### src/rtl/divider_hilo.sv
// rtl/divider_hilo.sv - sequential restoring unsigned divider with HI/LO result registers
module divider_hilo #(
  parameter int         WIDTH     = 32,
  parameter logic [5:0] DIVU      = 6'b011011,
  parameter logic [5:0] MFHI      = 6'b010000,
  parameter logic [5:0] MFLO      = 6'b010010,
  parameter logic [5:0] OPEN_HILO = 6'b111111
) (
  input  logic             clk,
  input  logic             reset,
  input  logic [WIDTH-1:0] dataA,
  input  logic [WIDTH-1:0] dataB,
  input  logic [5:0]       Signal,
  output logic [WIDTH-1:0] dataOut,
  output logic             busy,
  output logic             done
);

  localparam int CW = $clog2(WIDTH) + 1;

  typedef enum logic [1:0] {IDLE, RUN, DONE} state_t;

  state_t           state, state_nx;
  logic [WIDTH:0]   rem;
  logic [WIDTH-1:0] quo;
  logic [WIDTH-1:0] dvs;
  logic [CW-1:0]    cnt;
  logic [WIDTH-1:0] hi;
  logic [WIDTH-1:0] lo;

  logic             load;
  logic             step;
  logic             commit;
  logic [WIDTH:0]   src_rem;
  logic [WIDTH-1:0] src_quo;
  logic [WIDTH-1:0] src_dvs;
  logic [CW-1:0]    src_cnt;
  logic [WIDTH:0]   trial;
  logic [WIDTH:0]   rem_step;
  logic [WIDTH-1:0] quo_step;
  logic [CW-1:0]    cnt_step;

  // One restoring iteration; on a load edge it operates on the fresh operands
  always_comb begin
    src_rem = load ? '0 : rem;
    src_quo = load ? dataA : quo;
    src_dvs = load ? dataB : dvs;
    src_cnt = load ? '0 : cnt;
    trial   = {src_rem[WIDTH-1:0], src_quo[WIDTH-1]};
    if (trial >= {1'b0, src_dvs}) begin
      rem_step = trial - {1'b0, src_dvs};
      quo_step = {src_quo[WIDTH-2:0], 1'b1};
    end else begin
      rem_step = trial;
      quo_step = {src_quo[WIDTH-2:0], 1'b0};
    end
    cnt_step = src_cnt + CW'(1);
  end

  // Next-state and control decode
  always_comb begin
    state_nx = state;
    load     = 1'b0;
    step     = 1'b0;
    commit   = 1'b0;
    case (state)
      IDLE: begin
        if (Signal == DIVU) begin
          load     = 1'b1;
          step     = 1'b1;
          state_nx = RUN;
        end
      end
      RUN: begin
        if (Signal == DIVU) begin
          step     = 1'b1;
          state_nx = (cnt_step == CW'(WIDTH)) ? DONE : RUN;
        end else begin
          state_nx = IDLE;
        end
      end
      DONE: begin
        if (Signal == OPEN_HILO) begin
          commit   = 1'b1;
          state_nx = IDLE;
        end else if (Signal == DIVU) begin
          load     = 1'b1;
          step     = 1'b1;
          state_nx = RUN;
        end
      end
      default: state_nx = IDLE;
    endcase
  end

  // State register
  always_ff @(posedge clk) begin
    if (reset) state <= IDLE;
    else       state <= state_nx;
  end

  // Datapath registers: iteration state, operand latch and HI/LO commit
  always_ff @(posedge clk) begin
    if (reset) begin
      rem <= '0;
      quo <= '0;
      dvs <= '0;
      cnt <= '0;
      hi  <= '0;
      lo  <= '0;
    end else begin
      if (step) begin
        rem <= rem_step;
        quo <= quo_step;
        dvs <= src_dvs;
        cnt <= cnt_step;
      end
      if (commit) begin
        hi <= rem[WIDTH-1:0];
        lo <= quo;
      end
    end
  end

  // Status flags decoded from registered state
  always_comb begin
    busy = (state == RUN);
    done = (state == DONE);
  end

  // HI/LO read port
  always_comb begin
    dataOut = '0;
    if (Signal == MFHI)      dataOut = hi;
    else if (Signal == MFLO) dataOut = lo;
  end

endmodule

### config.mk
export PLATFORM = asap7
export DESIGN_NAME = divider_hilo
export DESIGN_NICKNAME = d
export VERILOG_FILES = /design/src/rtl/divider_hilo.sv
export SDC_FILE = /design/constraint.sdc
export NUM_CORES = 1
export LEC_CHECK = 0
export ABC_AREA = 1
export ABC_CLOCK_PERIOD_IN_PS = 530
export BUFFER_PORTS_ARGS = -buffer_cell BUFx4_ASAP7_75t_R
export CORE_AREA = 3 3 17.4 28.4
export CORNER = BC
export DETAILED_ROUTE_END_ITERATION = 8
export DIE_AREA = 0 0 20.4 31.4
export GPL_TIMING_DRIVEN = 0
export PLACE_DENSITY = 0.7
export SLEW_MARGIN = 20
export SYNTH_ARGS = -nofsm -noshare
export SYNTH_HDL_FRONTEND = slang
export SYNTH_SLANG_ARGS = --single-unit
### constraint.sdc
# times in ps, capacitances in fF
create_clock -name clk -period 530 [get_ports clk]
set_input_delay 106 -clock clk [delete_from_list [all_inputs] [get_ports clk]]
set_output_delay 106 -clock clk [all_outputs]
set_load 2 [all_outputs]
### asap7_excerpts/config.mk
# Some lines of asap7/config.mk
# The design's config.mk overrides what is set with ?=.
export DONT_USE_CELLS          = *x1p*_ASAP7* *xp*_ASAP7*
export DONT_USE_CELLS          += SDF* ICG*
export PLACE_DENSITY ?= 0.60
export MIN_ROUTING_LAYER       ?= M2
export MIN_CLK_ROUTING_LAYER   ?= M4
export MAX_ROUTING_LAYER       ?= M7
### asap7_excerpts/tech.lef
# Some lines of asap7/lef/asap7_tech_1x_201209.lef
LAYER M1
  TYPE ROUTING ;
  DIRECTION VERTICAL ;
  PITCH 0.036 ;
  WIDTH 0.018 ;
END M1
LAYER M2
  TYPE ROUTING ;
  DIRECTION HORIZONTAL ;
  WIDTH 0.018 ;
  PITCH 0.045 0.036 ;
END M2
LAYER M3
  TYPE ROUTING ;
  DIRECTION VERTICAL ;
  PITCH 0.036 ;
  WIDTH 0.018 ;
END M3
LAYER M4
  TYPE ROUTING ;
  DIRECTION HORIZONTAL ;
  PITCH 0.048 ;
  WIDTH 0.024 ;
END M4
LAYER M5
  TYPE ROUTING ;
  DIRECTION VERTICAL ;
  PITCH 0.048 ;
  WIDTH 0.024 ;
END M5
LAYER M6
  TYPE ROUTING ;
  DIRECTION HORIZONTAL ;
  PITCH 0.064 ;
  WIDTH 0.032 ;
END M6
LAYER M7
  TYPE ROUTING ;
  DIRECTION VERTICAL ;
  PITCH 0.064 ;
  WIDTH 0.032 ;
  TYPE ROUTING ;
  DIRECTION VERTICAL ;
END M7
# Some lines of asap7/lef/asap7sc7p5t_28_R_1x_220121a.lef
SITE asap7sc7p5t
  CLASS CORE ;
  SIZE 0.054 BY 0.270 ;
END asap7sc7p5t
### asap7_excerpts/setRC.tcl
# Some lines of asap7/setRC.tcl
# kohm/um and fF/um, for estimates until the routed wires are extracted.
set_layer_rc -layer M2 -resistance 4.62311E-02 -capacitance 1.84542E-01
set_layer_rc -layer M3 -resistance 3.63251E-02 -capacitance 1.53955E-01
set_layer_rc -layer M4 -resistance 2.03083E-02 -capacitance 1.89434E-01
set_layer_rc -layer M5 -resistance 1.93005E-02 -capacitance 1.71593E-01
set_layer_rc -layer M6 -resistance 1.18619E-02 -capacitance 1.76146E-01
set_layer_rc -layer M7 -resistance 1.25311E-02 -capacitance 1.47030E-01
set_wire_rc -signal -resistance 3.23151E-02 -capacitance 1.73323E-01
set_wire_rc -clock -resistance 5.13971E-02 -capacitance 1.44549E-01
### asap7_excerpts/cells.lib
/* Excerpt of the cell library that the flow read, with its values unchanged. Cells: for some kinds
   of gate, the type with the most total area after synthesis (run 1). It also covers part of the
   worst setup path after layout (run 1). Delay tables are given for some arcs of that path, cut to
   the rows and columns near its slews and loads. Of an arc's conditions, only those that set its
   delay on the path are kept. Further tables are examples, with their first few index points only.
   All files have the units and conditions of the first. Other cells, attributes and tables are
   omitted. */
/* asap7/lib/NLDM/asap7sc7p5t_AO_RVT_FF_nldm_211120.lib.gz */
library (asap7sc7p5t_AO_RVT_FF_nldm_211120) {
  delay_model : table_lookup;
  capacitive_load_unit (1,ff);
  leakage_power_unit : "1pW";
  time_unit : "1ps";
  voltage_unit : "1V";
  nom_temperature : 0;
  nom_voltage : 0.77;
  operating_conditions (PVT_0P77V_0C) {
    process : 1;
    temperature : 0;
    voltage : 0.77;
  }
  cell (AOI21x1_ASAP7_75t_R) {
    area : 0.11664;
    leakage_power () {
      value : 80.7926;
    }
    pin (Y) {
      direction : output;
      function : "(!A1 * !B) + (!A2 * !B)";
      max_capacitance : 23.04;
    }
    pin (A1) {
      direction : input;
      capacitance : 1.23979;
    }
    pin (A2) {
      direction : input;
      capacitance : 1.08977;
    }
    pin (B) {
      direction : input;
      capacitance : 1.24162;
    }
  }
}
/* asap7/lib/NLDM/asap7sc7p5t_INVBUF_RVT_FF_nldm_220122.lib.gz */
library (asap7sc7p5t_INVBUF_RVT_FF_nldm_211120) {
  lu_table_template (delay_template_7x7_x1) {
    variable_1 : input_net_transition;
    variable_2 : total_output_net_capacitance;
  }
  cell (BUFx6f_ASAP7_75t_R) {
    area : 0.1458;
    pin (Y) {
      direction : output;
      function : "A";
      max_capacitance : 184.32;
      timing () {
        related_pin : "A";
        timing_sense : positive_unate;
        timing_type : combinational;
        cell_rise (delay_template_7x7_x1) {
          index_1 ("20, 40, 80, 160");
          index_2 ("5.76, 11.52, 23.04");
          values ( \
            "17.0001, 19.9247, 25.3504", \
            "20.5212, 23.5191, 28.9429", \
            "25.1298, 28.2278, 33.6601", \
            "30.8306, 34.1025, 39.6278" \
          );
        }
      }
    }
    pin (A) {
      direction : input;
      capacitance : 1.33316;
    }
  }
  cell (INVx1_ASAP7_75t_R) {
    area : 0.04374;
    pin (Y) {
      direction : output;
      function : "!A";
      max_capacitance : 46.08;
      timing () {
        related_pin : "A";
        timing_sense : negative_unate;
        timing_type : combinational;
        cell_rise (delay_template_7x7_x1) {
          index_1 ("5, 10, 20");
          index_2 ("0.72, 1.44, 2.88");
          values ( \
            "5.14806, 7.10554, 10.9386", \
            "6.61307, 8.77241, 12.5882", \
            "8.68634, 11.5546, 16.0743" \
          );
        }
      }
    }
    pin (A) {
      direction : input;
      capacitance : 0.683716;
    }
  }
}
/* asap7/lib/NLDM/asap7sc7p5t_OA_RVT_FF_nldm_211120.lib.gz */
library (asap7sc7p5t_OA_RVT_FF_nldm_211120) {
  lu_table_template (delay_template_7x7_x1) {
    variable_1 : input_net_transition;
    variable_2 : total_output_net_capacitance;
  }
  cell (OAI21x1_ASAP7_75t_R) {
    area : 0.11664;
    leakage_power () {
      value : 91.5746;
    }
    pin (Y) {
      direction : output;
      function : "(!A1 * !A2) + (!B)";
      max_capacitance : 46.08;
      timing () {
        related_pin : "B";
        timing_sense : negative_unate;
        timing_type : combinational;
        when : "(!A1 * A2)";
        cell_fall (delay_template_7x7_x1) {
          index_1 ("10, 20, 40");
          index_2 ("11.52, 23.04, 46.08");
          values ( \
            "29.6751, 52.5956, 98.4508", \
            "32.652, 55.5896, 101.466", \
            "38.8282, 61.7045, 107.501" \
          );
        }
      }
    }
    pin (A1) {
      direction : input;
      capacitance : 1.23921;
    }
    pin (A2) {
      direction : input;
      capacitance : 1.07892;
    }
    pin (B) {
      direction : input;
      capacitance : 1.37889;
    }
  }
}
/* asap7/lib/NLDM/asap7sc7p5t_SIMPLE_RVT_FF_nldm_211120.lib.gz */
library (asap7sc7p5t_SIMPLE_RVT_FF_nldm_250407) {
  lu_table_template (delay_template_7x7) {
    variable_1 : input_net_transition;
    variable_2 : total_output_net_capacitance;
  }
  cell (NAND2x1_ASAP7_75t_R) {
    area : 0.08748;
    cell_leakage_power : 73.0228;
    leakage_power () {
      value : 73.0228;
    }
    pin (Y) {
      direction : output;
      function : "(!A) + (!B)";
      max_capacitance : 46.08;
    }
    pin (A) {
      direction : input;
      capacitance : 1.07898;
    }
    pin (B) {
      direction : input;
      capacitance : 1.08055;
    }
  }
  cell (NAND3x1_ASAP7_75t_R) {
    area : 0.16038;
    pin (Y) {
      direction : output;
      function : "(!A) + (!B) + (!C)";
      max_capacitance : 46.08;
      timing () {
        related_pin : "C";
        timing_sense : negative_unate;
        timing_type : combinational;
        cell_rise (delay_template_7x7) {
          index_1 ("10, 20");
          index_2 ("0.72, 1.44");
          values ( \
            "12.5021, 14.5585", \
            "15.8824, 17.9823" \
          );
        }
      }
    }
    pin (A) {
      direction : input;
      capacitance : 1.42068;
    }
    pin (B) {
      direction : input;
      capacitance : 1.38196;
    }
    pin (C) {
      direction : input;
      capacitance : 1.33341;
    }
  }
}
/* asap7/lib/NLDM/asap7sc7p5t_SEQ_RVT_FF_nldm_220123.lib */
library (asap7sc7p5t_SEQ_RVT_FF_nldm_220123) {
  power_lut_template (passive_power_template_7x1) {
    variable_1 : input_transition_time;
  }
  cell (DFFHQNx1_ASAP7_75t_R) {
    area : 0.2916;
    leakage_power () {
      value : 150.698;
    }
    pin (QN) {
      direction : output;
      function : "IQN";
      max_capacitance : 46.08;
    }
    pin (CLK) {
      direction : input;
      capacitance : 0.52201;
      internal_power () {
        when : "(!D * !QN)";
        fall_power (passive_power_template_7x1) {
          index_1 ("5, 10, 20");
          values ( \
            "0.729938, 0.724046, 0.718802" \
          );
        }
      }
    }
    pin (D) {
      direction : input;
      capacitance : 0.62135;
    }
    ff (IQN,IQNN) {
      clocked_on : "CLK";
      next_state : "!D";
    }
  }
}
Word-level counts from Yosys, hierarchy flattened:

Cells that the tools add are included.

* register bits after elaboration: 168
* bits of input ports: 72
* output and inout bits: 34
* logic and storage cells: 38

* add/subtract/negate cells: 2
* order comparisons: 1
* equal/unequal tests: 7
* muxes and demuxes: 19
* reduce and logical (&&, ||, !) cells: 2

Operator list (count)
* 2-to-1 mux 32 bit: 6
* greater-or-equal comparator 33 x 32 -> 1 bit: 1
* subtractor 32 bit: 1
* equality test 6 x 5 -> 1 bit (second input constant): 3
* equality test 6 bit (second input constant): 2
* 2-to-1 mux 2 bit: 4
* adder 6 x 1 -> 6 bit (second input constant): 1
* 2-to-1 mux 6 bit: 1
* one-hot mux 2 bit (3 select lines): 1
* 2-to-1 mux 1 bit: 5
* one-hot mux 1 bit (2 select lines): 2
* equality test 2 x 1 -> 1 bit (second input constant): 1
* equality test 2 bit (second input constant): 1
* zero test 2 bit: 1
* OR reduction 2 bit: 1

Depth between registers and ports, before layout:

Gate-level depths: netlist (run 1).

* depth after elaboration: 10
* gate-level depth with buffers: 20
* gate-level depth less buffers: 19

Least setup slack after synthesis (run 1):

OpenSTA, ideal clock, no wires.

* path kind: input to register
* from: in Signal[3]
* to: reg rem[24]
* arrival time: 404.5 ps
* required time: 514.6 ps
* setup slack: 110.1 ps
* cell stages on the path: 18
* buffers on the path: 2
* cells stage by stage: INVx1 NOR2x2 NAND3x2 BUFx6f NAND2x1 NOR2x1 INVx1 NAND2x1 NOR2x2 NAND2x1 NOR2x1 NAND3x1 OAI21x1 INVx2 OAI21x1 BUFx6f OA21x2 AOI21x1

* longest elaborated chain between the ends: 7
* elaborated cells on any way between the ends: 12
* those cells by class: 1 x add/sub; 1 x order compare; 2 x eq/ne; 8 x mux

Ends and longest elaborated chain
* start, declared: line 13 `input logic [5:0] Signal,`
* equality test 6 x 5 -> 1 bit: line 68, 75, 86
* 2-to-1 mux 1 bit: line 68, 75, 86
* 2-to-1 mux 1 bit: line 83 `if (Signal == OPEN_HILO) begin`
* one-hot mux 1 bit (2 select lines): line 66 `case (state)`
* 2-to-1 mux 32 bit, on equally long branches: line 46, 45, 47
* subtractor 32 bit / greater-or-equal comparator 33 x 32 -> 1 bit (equally long branches): line 51, 50
* 2-to-1 mux 32 bit: line 50 `if (trial >= {1'b0, src_dvs}) begin`
* end signal, assigned: line 113 `rem <= rem_step;`
* end, declared: line 24 `logic [WIDTH:0] rem;`

Parallel ways exist; a longest one is shown, timed or not.
A chain may end at the register's enable or synchronous reset.

Final worst setup path (run 1):

* from: in Signal[3]
* to: reg rem[2]

The elaborated chain is that of the path after synthesis.

Use of the excerpt's cells after synthesis (run 1):

Instances and area
* DFFHQNx1: count 168, total area 48.989 sq um
* NAND2x1: count 242, total area 21.170 sq um
* AOI21x1: count 143, total area 16.680 sq um
* OAI21x1: count 121, total area 14.113 sq um
* INVx1: count 282, total area 12.335 sq um
* NAND3x1: count 12, total area 1.925 sq um
* BUFx6f: count 8, total area 1.166 sq um
* other types (30): count 584, total area 62.198 sq um
* total: count 1560, total area 178.576 sq um

Cell delays on the worst setup path of the routed design (run 1):

With extracted wires. A load is pins plus wire; the timer also models wire resistance, so a delay can differ from the table's value at that load.

* path kind: input to register
* input arrival: 106.0 ps

Arcs
* BUFx4: pins A->Y, transitions fall->fall, input wire delay 0.1 ps, input slew 0.3 ps, load 1.90 fF, arc delay 16.6 ps, output arrival 122.7 ps
* INVx1: pins A->Y, transitions fall->rise, input wire delay 0.1 ps, input slew 8.0 ps, load 2.82 fF, arc delay 11.7 ps, output arrival 134.5 ps
* NOR2x2: pins A->Y, transitions rise->fall, input wire delay 0.2 ps, input slew 19.3 ps, load 8.57 fF, arc delay 18.9 ps, output arrival 153.6 ps
* NAND3x2: pins B->Y, transitions fall->rise, input wire delay 3.1 ps, input slew 30.3 ps, load 14.91 fF, arc delay 34.6 ps, output arrival 191.3 ps
* BUFx6f: pins A->Y, transitions rise->rise, input wire delay 6.1 ps, input slew 61.1 ps, load 18.70 fF, arc delay 25.9 ps, output arrival 223.3 ps
* NAND2x1: pins B->Y, transitions rise->fall, input wire delay 11.2 ps, input slew 42.2 ps, load 5.03 fF, arc delay 23.5 ps, output arrival 257.9 ps
* NOR2x1: pins B->Y, transitions fall->rise, input wire delay 0.4 ps, input slew 33.6 ps, load 2.58 fF, arc delay 18.2 ps, output arrival 276.5 ps
* INVx1: pins A->Y, transitions rise->fall, input wire delay 0.3 ps, input slew 24.5 ps, load 1.06 fF, arc delay 9.2 ps, output arrival 286.0 ps
* NAND2x1: pins A->Y, transitions fall->rise, input wire delay 0.0 ps, input slew 11.1 ps, load 3.65 fF, arc delay 17.6 ps, output arrival 303.7 ps
* NOR2x2: pins B->Y, transitions rise->fall, input wire delay 0.3 ps, input slew 27.3 ps, load 3.78 fF, arc delay 14.0 ps, output arrival 318.0 ps
* NAND2x1: pins B->Y, transitions fall->rise, input wire delay 0.3 ps, input slew 17.5 ps, load 3.53 fF, arc delay 18.0 ps, output arrival 336.3 ps
* NOR2x1: pins B->Y, transitions rise->fall, input wire delay 0.5 ps, input slew 27.4 ps, load 1.40 fF, arc delay 12.3 ps, output arrival 349.2 ps
* NAND3x1: pins C->Y, transitions fall->rise, input wire delay 0.1 ps, input slew 16.1 ps, load 1.39 fF, arc delay 16.5 ps, output arrival 365.8 ps
* OAI21x1: pins A2->Y, transitions rise->fall, input wire delay 0.1 ps, input slew 19.2 ps, load 8.25 fF, arc delay 23.6 ps, output arrival 389.5 ps
* INVx2: pins A->Y, transitions fall->rise, input wire delay 0.9 ps, input slew 43.2 ps, load 1.56 fF, arc delay 11.6 ps, output arrival 402.0 ps
* OAI21x1: pins B->Y, transitions rise->fall, input wire delay 0.1 ps, input slew 13.9 ps, load 13.53 fF, arc delay 31.9 ps, output arrival 434.0 ps
* BUFx6f: pins A->Y, transitions fall->fall, input wire delay 5.3 ps, input slew 71.1 ps, load 14.90 fF, arc delay 30.2 ps, output arrival 469.5 ps
* NAND2x1: pins B->Y, transitions fall->rise, input wire delay 6.1 ps, input slew 26.8 ps, load 1.14 fF, arc delay 12.9 ps, output arrival 488.5 ps
* NAND2x1: pins A->Y, transitions rise->fall, input wire delay 0.1 ps, input slew 14.4 ps, load 1.29 fF, arc delay 8.4 ps, output arrival 497.0 ps
* AOI21x1: pins A2->Y, transitions fall->rise, input wire delay 0.1 ps, input slew 12.0 ps, load 0.79 fF, arc delay 9.3 ps, output arrival 506.4 ps

* arrival time: 506.5 ps
* required time: 576.2 ps
* setup slack: 69.7 ps

==> impl_metrics.py, run 1 <==
metrics = {
    "power": {
        "totalPowerFinal_mw": 1.40,
        "ir_drop_mv": 4.02,
        "p_comb_share_pct": 23.7,
        "clkPwrFrac_pct": 41.5,
        "power.share.switching_pct": 33.6,
        "p_int_mw": 0.926,
        "p_leak_nw": 147,
        "p_switching_mw": 0.469,
        "p_seq_share_pct": 34.8,
        "p_per_area_nw_per_um2": 6870,
    },
    "route": {
        "drcViolationCount": 0,
        "wl_per_cell_um": 2.55,
        "antenna_left": 0,
        "vias_per_cell": 7.15,
        "wl_m2_mm": 1.55,
        "wl_m4_um": 394,
        "drt-initial-drc-count": 181,
        "num_vias": 13400,
        "wl_m3_mm": 2.71,
        "dr.pass1.iters": 4,
        "routed_wl_mm": 4.80,
        "top_layer": "M5",
    },
    "critical_path": {
        "crit_buf_inv": 6,
        "cp_max_fo": 10,
        "end_kind": "register",
        "criticalPathCategory": "in2reg",
        "cp_slowest_cell": "NAND3x2",
        "slowest_delay_ps": 35,
        "required_ps": 576,
        "r2r_slack_ps": 98,
        "path_common_cell": "NAND2x1",
        "critical_path_arrival_ps": 506,
        "startpoint_type": "primary input",
        "crit_chain": "BUFx4 > INVx1 > NOR2x2 > NAND3x2 > BUFx6f > NAND2x1 > NOR2x1 > INVx1 > NAND2x1 > NOR2x2 > NAND2x1 > NOR2x1 > NAND3x1 > OAI21x1 > INVx2 > OAI21x1 > BUFx6f > NAND2x1 > NAND2x1 > AOI21x1",
        "crit_family": "simple AND/OR/NAND/NOR gates",
    },
    "layout": {
        "fillers": 2067,
        "final_cells": 1881,
        "fin_nets": 1755,
        "final_common_cell": "INVx1",
        "antennaDiodeCount": 0,
        "synthToLayoutAreaGrowth_pct": 13.8,
        "final_cell_mix": "INVx1, NAND2x1, DFFHQNx1",
        "layout-drive-gt1-share_pct": 30.2,
    },
    "floorplan": {
        "die_h_um": 31.4,
        "core_um2": 361,
        "die_area_um2": 641,
        "num_rows": 93,
        "die_x_um": 20.4,
        "start_util_pct": 49.5,
        "boundaryPins": 106,
    },
    "cts": {
        "numCtsBuffers": 17,
        "cts.htree.levels": 4,
        "cts_buffer_depth": 2,
        "cts_resized": 0,
        "insertion_delay_ps": 65,
        "clk_pin_slew_ps": 13,
        "cts_setup_buffers": 0,
        "tritoncts": "built",
        "cts_sinks": 168,
        "cts_hold_buf": 0,
        "root_buffer": "BUFx8",
    },
    "place": {
        "hpwl_mm": 3.99,
        "place.gp.congestion": 0.639,
        "dp_slack_ps": 26.0,
        "portBuffers": 104,
        "placed_cells": 1850,
    },
    "sta": {
        "setup_slack_ps": 69.7,
        "setup_viol": 0,
        "slew_violations": 0,
        "relSlewSlack_pct": 63.7,
        "finalSetupTns_ps": 0,
        "grt_setup_unrepaired": "no",
        "worstMarginPinSlew_ps": 116,
        "max_clock_freq_mhz": 2170,
        "fin_crit_sh_pct": 86.8,
        "hold_viol_final": 0,
        "finClkSkew_ps": 9.56,
        "holdWs_ps": 41.9,
        "post-route-min-period_ps": 460,
    },
    "global_route": {
        "grt_max_degree": 19,
        "grt_overflow": 0,
        "grt_pass1_vias": 12500,
        "grt_pass1_wl_mm": 7.03,
        "grtUsageTotal_pct": 8.84,
    },
    "yosys": {
        "synth_nets": 1632,
        "ys_types": 37,
        "synthCells": 1560,
        "synth_area_um2": 179,
        "ys_seq_area_share_pct": 27.4,
        "avgSynthCellArea_um2": 0.114,
        "yosys_warnings": 1,
        "synth_seq_cells": 168,
    },
    "min_path": {
        "hold_path_class": "reg2reg",
    },
    "status": {
        "outcome": "finished, final reports clean",
    },
    "job": {
        "drv_cap": 0,
    },
}
-- synth_stat cells --
| master | n | area, µm² |
|---|---|---|
| AND2x2 | 12 | 1.05 |
| AND2x4 | 1 | 0.146 |
| AND3x1 | 12 | 1.05 |
| AND3x4 | 3 | 0.612 |
| AND4x1 | 3 | 0.306 |
| AND5x1 | 1 | 0.117 |
| AO21x1 | 25 | 2.19 |
| AO22x1 | 32 | 4.20 |
| AO32x1 | 1 | 0.117 |
| AOI211x1 | 1 | 0.175 |
| AOI21x1 | 143 | 16.7 |
| AOI22x1 | 2 | 0.292 |
| BUFx12f | 2 | 0.525 |
| BUFx2 | 65 | 4.74 |
| BUFx3 | 7 | 0.612 |
| BUFx4f | 1 | 0.117 |
| BUFx6f | 8 | 1.17 |
| DFFHQNx1 | 168 | 49.0 |
| INVx1 | 282 | 12.3 |
| INVx2 | 4 | 0.233 |
| NAND2x1 | 242 | 21.2 |
| NAND2x2 | 14 | 2.04 |
| NAND3x1 | 12 | 1.92 |
| NAND3x2 | 1 | 0.292 |
| NOR2x1 | 130 | 11.4 |
| NOR2x2 | 6 | 0.875 |
| NOR3x1 | 4 | 0.642 |
| NOR3x2 | 1 | 0.292 |
| OA211x2 | 70 | 8.16 |
| OA21x2 | 120 | 12.2 |
| OA22x2 | 31 | 4.52 |
| OAI21x1 | 121 | 14.1 |
| OAI22x1 | 1 | 0.146 |
| OR2x2 | 2 | 0.175 |
| OR4x1 | 3 | 0.306 |
| XNOR2x2 | 2 | 0.321 |
| XOR2x2 | 27 | 4.33 |
-- layer usage --
metal,GRT usage [%],vias up
M7,0,-
M6,0,0
M5,2.27,0
M4,2.23,93
M3,21.2,603
M2,16.3,7446
M1,-,5299
-- worst paths after layout --
check,start,cells past startpoint,endpoint
max,Signal[3],20,rem[2]
min,cnt[5],1,cnt[5]
max reg2reg,state[0],18,rem[2]
min reg2reg,cnt[5],1,cnt[5]
-- metrics by stage --
stage / util [%] / cell area, µm²
2_1_floorplan: - / 179
6_report: 56.3 / 203
3_5_place_dp: 54.0 / 195
5_1_grt: 56.3 / 203
4_1_cts: 56.3 / 203
3_3_place_gp: 54.0 / 195
-- sequential cells by signal, summed over array words and instances, names as in the netlist --
name / count
cnt: 6
dvs: 32
hi: 32
lo: 32
quo: 32
rem: 32
state: 2
-- cells by family (layout without fill, tap and decap cells) --
family / Yosys count / count (layout) / share of synthesized area, %
DFF: 168 / 168 / 27.4
buffers and inverters: 369 / 504 / 11.0
xor gates and xnor gates: 29 / 29 / 2.60
and+or+nand+nor: 447 / 447 / 23.7
AOI/OAI and AO/OA: 547 / 547 / 35.2
-- final cells by class --
class                   count  area, µm²  share of cell area [%]
well taps                 186       5.42                    2.67
multi-input cells        1023        110                    54.1
inverters                 286       12.6                    6.19
flip-flops and latches    168       49.0                    24.1
clock buffers              17       5.31                    2.61
clock inverters            14       3.24                    1.59
plain buffers              83       7.16                    3.52
repair buffers            104       10.6                    5.22
-- power groups by stage --
| stage | combinational [mW] | sequential (mW) | clock, mW |
|---|---|---|---|
| floorplan | 0.265 | 0.500 | 0 |
| global placement | 0.327 | 0.501 | 0 |
| detailed placement | 0.328 | 0.501 | 0 |
| CTS | 0.329 | 0.486 | 0.580 |
| global route | 0.341 | 0.485 | 0.597 |
| finish | 0.331 | 0.485 | 0.579 |
Note: power is estimated with default switching activity, not from simulation.
==> inputs of run 2 (changes only) <==
--- a/config.mk
+++ b/config.mk
@@ -5,13 +5,13 @@
 export SDC_FILE = /design/constraint.sdc
 export NUM_CORES = 1
 export LEC_CHECK = 0
-export ABC_AREA = 1
+export ABC_AREA = 0
 export ABC_CLOCK_PERIOD_IN_PS = 530
 export BUFFER_PORTS_ARGS = -buffer_cell BUFx4_ASAP7_75t_R
-export CORE_AREA = 3 3 17.4 28.4
+export CORE_AREA = 3 3 16.8 27.3
 export CORNER = BC
 export DETAILED_ROUTE_END_ITERATION = 8
-export DIE_AREA = 0 0 20.4 31.4
+export DIE_AREA = 0 0 19.8 30.3
 export GPL_TIMING_DRIVEN = 0
 export PLACE_DENSITY = 0.7
 export SLEW_MARGIN = 20
==> impl_metrics.py, run 2 <==
metrics = {
    "cts": {
        "tritoncts": "built",
        "cts.htree.levels": 4,
        "cts_hold_buf": 0,
        "cts_resized": 0,
        "cts_setup_buffers": 0,
        "numCtsBuffers": 17,
        "cts_buffer_depth": 2,
        "clk_pin_slew_ps": 13,
        "cts_sinks": 168,
        "root_buffer": "BUFx8",
        "insertion_delay_ps": 66,
    },
    "critical_path": {
        "r2r_slack_ps": 171,
        "reg2reg_depth": 9,
        "timing.rr.start": "state[0]",
        "r2r_end": "rem[30]",
        "cp_max_fo": 10,
        "criticalPathCategory": "in2reg",
        "startpoint_type": "primary input",
        "critical_path_arrival_ps": 465,
        "end_kind": "register",
        "required_ps": 577,
    },
    "sta": {
        "holdWs_ps": 44.9,
        "setup_viol": 0,
        "finClkSkew_ps": 10.4,
        "slew_violations": 0,
        "relSlewSlack_pct": 75.5,
        "post-route-min-period_ps": 417,
        "grt_setup_unrepaired": "no",
        "fin_crit_sh_pct": 78.8,
        "hold_viol_final": 0,
        "max_clock_freq_mhz": 2400,
        "finalSetupTns_ps": 0,
        "worstMarginPinSlew_ps": 78.5,
    },
    "yosys": {
        "synth_top_cell_area_share_pct": 30.0,
        "synth_area_leaders": "DFFHQNx1, OA211x2, AO21x1, INVx1, AND2x2",
        "yosys.area.top_type": "DFFHQNx1",
        "synth_seq_cells": 168,
        "synth_nets": 1426,
        "synthCells": 1354,
        "yosys_warnings": 1,
        "ys.flop_type": "DFFHQNx1",
        "ys_types": 35,
        "async_flop_share_pct": 0,
        "yosysMostFrequentCell": "INVx1",
        "synth_area_um2": 163,
        "avgSynthCellArea_um2": 0.121,
        "ys_top_cells_by_count": "INVx1, DFFHQNx1, AO21x1, OA211x2, BUFx2",
        "ys_seq_area_share_pct": 30.0,
    },
    "floorplan": {
        "core_um2": 331,
        "start_util_pct": 49.3,
        "die_area_um2": 600,
        "die_x_um": 19.8,
        "die_h_um": 30.3,
        "num_rows": 89,
        "boundaryPins": 106,
    },
    "power": {
        "p_leak_nw": 134,
        "ir_drop_mv": 3.80,
        "p_per_area_nw_per_um2": 7550,
    },
    "route": {
        "wl_m4_um": 539,
        "vias_per_cell": 7.82,
        "wl_m2_mm": 1.43,
        "dr.pass1.iters": 4,
        "routed_wl_mm": 4.59,
        "drcViolationCount": 0,
        "antenna_left": 0,
        "wl_per_cell_um": 2.75,
        "num_vias": 13000,
        "drt-initial-drc-count": 303,
        "wl_m3_mm": 2.40,
    },
    "min_path": {
        "hold_path_class": "reg2reg",
        "worstHoldEndpoint": "dvs[1]",
        "hold_path_depth": 1,
        "min_from": "dvs[1]",
    },
    "global_route": {
        "grtUsageTotal_pct": 9.05,
        "grt_pass1_vias": 12000,
        "grt_overflow": 0,
        "grt_max_degree": 17,
        "grt_pass1_wl_mm": 6.72,
    },
    "place": {
        "place.gp.congestion": 0.608,
        "hpwl_mm": 3.68,
        "portBuffers": 104,
    },
    "layout": {
        "final_cell_mix": "INVx1, DFFHQNx1, AO21x1",
        "synthToLayoutAreaGrowth_pct": 15.1,
        "final_common_cell": "INVx1",
        "layout-drive-gt1-share_pct": 40.1,
        "fin_nets": 1549,
        "antennaDiodeCount": 0,
    },
    "job": {
        "drv_cap": 0,
    },
    "status": {
        "outcome": "finished, final reports clean",
    },
}
run 2: cells by family after synthesis:
family	Yosys count	synth area share, %
AO/OA/AOI/OAI	471	33.5
XOR/XNOR	61	6.00
adder cells (fa/ha/maj)	11	0.884
buffers and inverters	285	9.62
flip-flops	168	30.0
AND/OR/NAND/NOR	358	20.0
run 2: metrics by stage:
step	util, %	worst slack, ps	total power, mW	cell area [µm²]	cells
final	56.8	113	1.42	188	1668
after global routing	56.8	109	1.44	188	1668
after CTS	56.8	119	1.42	188	1668
after detailed placement	54.1	57.8	0.783	179	1636
after global placement	54.1	59.0	0.784	179	1636
after floorplan	-	151	0.724	163	1354
run 2: final cells by class:
class,count,area [µm²]
fill,1810,143
multi-input combinational,901,98.5
sequential,168,49.0
timing repair buffer,104,10.6
inverter,185,8.09
buffer,100,7.61
clock buffer,23,7.16
tap,178,5.19
clock inverter,9,1.66
run 2: worst max path at each step:
stage | slack, ps | cells past startpoint | end | startpoint
2_1_floorplan | 151 | 14 | rem[13] | Signal[1]
3_5_place_dp | 58 | 11 | rem[26] | Signal[5]
3_3_place_gp | 59 | 11 | rem[26] | Signal[5]
6_report | 113 | 11 | rem[30] | Signal[5]
4_1_cts | 119 | 7 | dataOut[21] | Signal[5]
5_1_grt | 109 | 11 | rem[26] | Signal[5]
run 2: layer usage:
| layer | GRT usage, % | part of all wire, % | vias up |
|---|---|---|---|
| M1 | - | - | 5006 |
| M2 | 16.9 | 31 | 7103 |
| M3 | 20.1 | 52 | 788 |
| M4 | 3.20 | 12 | 150 |
| M5 | 3.34 | 4.9 | 2 |
| M6 | 0 | 0.065 | 0 |
| M7 | 0 | 0 | - |
run 2: report_power, final:
| group | internal (mW) | leakage (nW) | switching [mW] |
|---|---|---|---|
| Sequential | 0.485 | 27.7 | 0.00376 |
| Combinational | 0.144 | 98.5 | 0.141 |
| Clock | 0.407 | 8.10 | 0.237 |
| Total | 1.04 | 134 | 0.381 |
run 2: critical path: stages:
cell,delay (ps)
BUFx4,16
NOR2x1,33
NAND3x2,38
BUFx3,30
BUFx2,30
BUFx2,33
BUFx2,39
BUFx2,32
AND2x2,27
AND3x1,34
AO221x1,26
==> inputs of run 3 (changes only) <==
==> config.mk (replaced) <==
export PLATFORM = asap7
export DESIGN_NAME = divider_hilo
export DESIGN_NICKNAME = d
export VERILOG_FILES = /design/src/rtl/divider_hilo.sv
export SDC_FILE = /design/constraint.sdc
export NUM_CORES = 1
export LEC_CHECK = 0
export ABC_AREA = 1
export ABC_CLOCK_PERIOD_IN_PS = 360
export BUFFER_PORTS_ARGS = -buffer_cell BUFx4_ASAP7_75t_R
export CORE_AREA = 3 3 17.4 28.4
export CORNER = BC
export DETAILED_ROUTE_END_ITERATION = 8
export DIE_AREA = 0 0 20.4 31.4
export GPL_TIMING_DRIVEN = 0
export PLACE_DENSITY = 0.72
export SLEW_MARGIN = 20
export SYNTH_ARGS = -nofsm -noshare
export SYNTH_HDL_FRONTEND = slang
export SYNTH_SLANG_ARGS = --single-unit
==> constraint.sdc (replaced) <==
# times in ps, capacitances in fF
create_clock -name clk -period 360 [get_ports clk]
set_input_delay 72 -clock clk [delete_from_list [all_inputs] [get_ports clk]]
set_output_delay 72 -clock clk [all_outputs]
set_load 2 [all_outputs]
==> impl_metrics.py, run 3 (synthesized netlist as in run 1, its figures left out) <==
metrics = {
    "status": {
        "outcome": "finished with violations",
        "violations": "setup timing",
    },
    "layout": {
        "final_cell_mix": "INVx1, NAND2x1, DFFHQNx1",
        "synthToLayoutAreaGrowth_pct": 22.4,
        "fin_nets": 1867,
        "final_common_cell": "INVx1",
        "fin_util_pct": 60.6,
        "antennaDiodeCount": 0,
        "layout-drive-gt1-share_pct": 38.2,
        "final_cells": 1993,
    },
    "critical_path": {
        "required_ps": 411,
        "reg2reg_depth": 20,
        "criticalPathCategory": "in2reg",
        "end_kind": "register",
        "critical_path_arrival_ps": 414,
        "cp_max_fo": 10,
        "startpoint_type": "primary input",
    },
    "floorplan": {
        "boundaryPins": 106,
        "num_rows": 93,
        "die_h_um": 31.4,
        "die_area_um2": 641,
        "die_x_um": 20.4,
        "start_util_pct": 49.5,
        "core_um2": 361,
    },
    "job": {
        "drv_cap": 0,
    },
    "cts": {
        "tritoncts": "built",
        "cts.htree.levels": 4,
        "cts_buffer_depth": 2,
        "insertion_delay_ps": 63,
        "root_buffer": "BUFx8",
        "numCtsBuffers": 17,
        "clk_pin_slew_ps": 16,
        "cts_sinks": 168,
        "cts_hold_buf": 0,
    },
    "sta": {
        "hold_viol_final": 0,
        "relSlewSlack_pct": 80.7,
        "worstMarginPinSlew_ps": 61.7,
        "grt_setup_unrepaired": "yes",
        "slew_violations": 0,
        "max_clock_freq_mhz": 2760,
        "setup_viol": 12,
        "setup_slack_ps": -2.52,
        "finClkSkew_ps": 7.87,
        "post-route-min-period_ps": 363,
        "fin_crit_sh_pct": 101,
    },
    "min_path": {
        "hold_path_depth": 2,
        "hold_path_class": "in2reg",
    },
    "global_route": {
        "grt_pass1_vias": 12900,
        "grt_overflow": 0,
        "grtUsageTotal_pct": 9.05,
        "grt_pass1_wl_mm": 7.24,
        "grt_max_degree": 17,
    },
    "route": {
        "wl_m4_um": 449,
        "drcViolationCount": 0,
        "antenna_left": 0,
        "num_vias": 14000,
        "wl_m3_mm": 2.76,
        "dr.pass1.iters": 4,
        "wl_per_cell_um": 2.51,
        "wl_m2_mm": 1.54,
        "drt-initial-drc-count": 216,
        "routed_wl_mm": 5.00,
        "vias_per_cell": 7.04,
    },
    "place": {
        "portBuffers": 104,
        "placed_cells": 1850,
        "hpwl_mm": 4.00,
        "place.gp.congestion": 0.633,
    },
    "power": {
        "p_leak_nw": 168,
        "p_per_area_nw_per_um2": 9820,
        "ir_drop_mv": 6.74,
    },
}
[run 3: cell types whose count changed in the layout (fill, tap and decap cells not counted), moves of 72 or more]
cell     previous run  this run
NAND2x1            81       219
AOI21x1            11       143
INVx1             185       271
OA21x2             48       120
OAI21x1             7       121
BUFx3               4        96
AND2x2             84        11
AO21x1            155        25
[run 3: critical path, stage by stage]
cell and delay [ps]:
BUFx4 17, INVx3 7, NOR3x2 14, NAND3x2 13, BUFx6f 18, BUFx12f 19
BUFx12f 14, BUFx6f 13, NOR2x2 8, OAI21x1 12, NAND2x2 19, NOR2x2 15
BUFx3 18, AOI21x1 13, OAI21x1 12, AOI21x1 16, OAI21x1 14, AOI21x1 18
BUFx3 21, BUFx6f 17, OAI21x1 8, OA21x2 18
[run 3: area by class of cell]
cell class / instances / area (µm²)
plain buffers: 81 / 7.76
clock buffers: 18 / 5.74
clock inverters: 13 / 2.58
fillers: 1982 / 142
inverters: 286 / 12.7
multi-input cells: 1023 / 113
flip-flops and latches: 168 / 49.0
well taps: 186 / 5.42
repair buffers: 218 / 21.9
[run 3: repair_timing]
| action | 4_1_cts | 5_1_grt |
|---|---|---|
| gates cloned | 2 | 1 |
| setup buffers | 32 | 79 |
| gates resized for setup | 17 | 65 |
| endpoints found under the hold margin | 0 | 0 |
| endpoints found under the setup margin | 33 | 32 |
| pin swaps | 21 | 62 |
[run 3: worst paths after layout]
check / from / slack (ps) / to
worst max-delay path: Signal[4] / -3 / rem[12]
worst min register to register: cnt[5] / 42 / cnt[5]
worst max register to register: state[0] / -2 / rem[12]
worst min-delay path: dataB[27] / 34 / dvs[27]
[run 3: power by group]
group / internal, mW / total, mW / switching [mW]
clock network: 0.490 / 0.845 / 0.355
registers: 0.712 / 0.715 / 0.00261
logic: 0.254 / 0.586 / 0.332
[run 3: through the flow]
stage / setup TNS, ps / area [µm²] / power (mW) / worst slack, ps / hold WS (ps)
2_1_floorplan: -626 / 179 / 1.14 / -25.8 / 39.6
3_3_place_gp: -4185 / 195 / 1.23 / -111 / 40.8
3_5_place_dp: -4107 / 195 / 1.23 / -113 / 41.0
4_1_cts: 0 / 208 / 2.10 / 0.315 / 35.0
5_1_grt: -149 / 219 / 2.18 / -8.80 / 34.5
6_report: -12.4 / 219 / 2.15 / -2.52 / 33.8
[run 3: metal layers]
metal / vias up / global-route usage (%) / share of wire [%]
M2: 7704 / 16.3 / 31
M1: 5520 / - / -
M3: 688 / 21.2 / 55
M7: - / 0 / 0
M4: 122 / 2.33 / 9.0
M6: 0 / 0 / 0
M5: 0 / 3.37 / 5.0
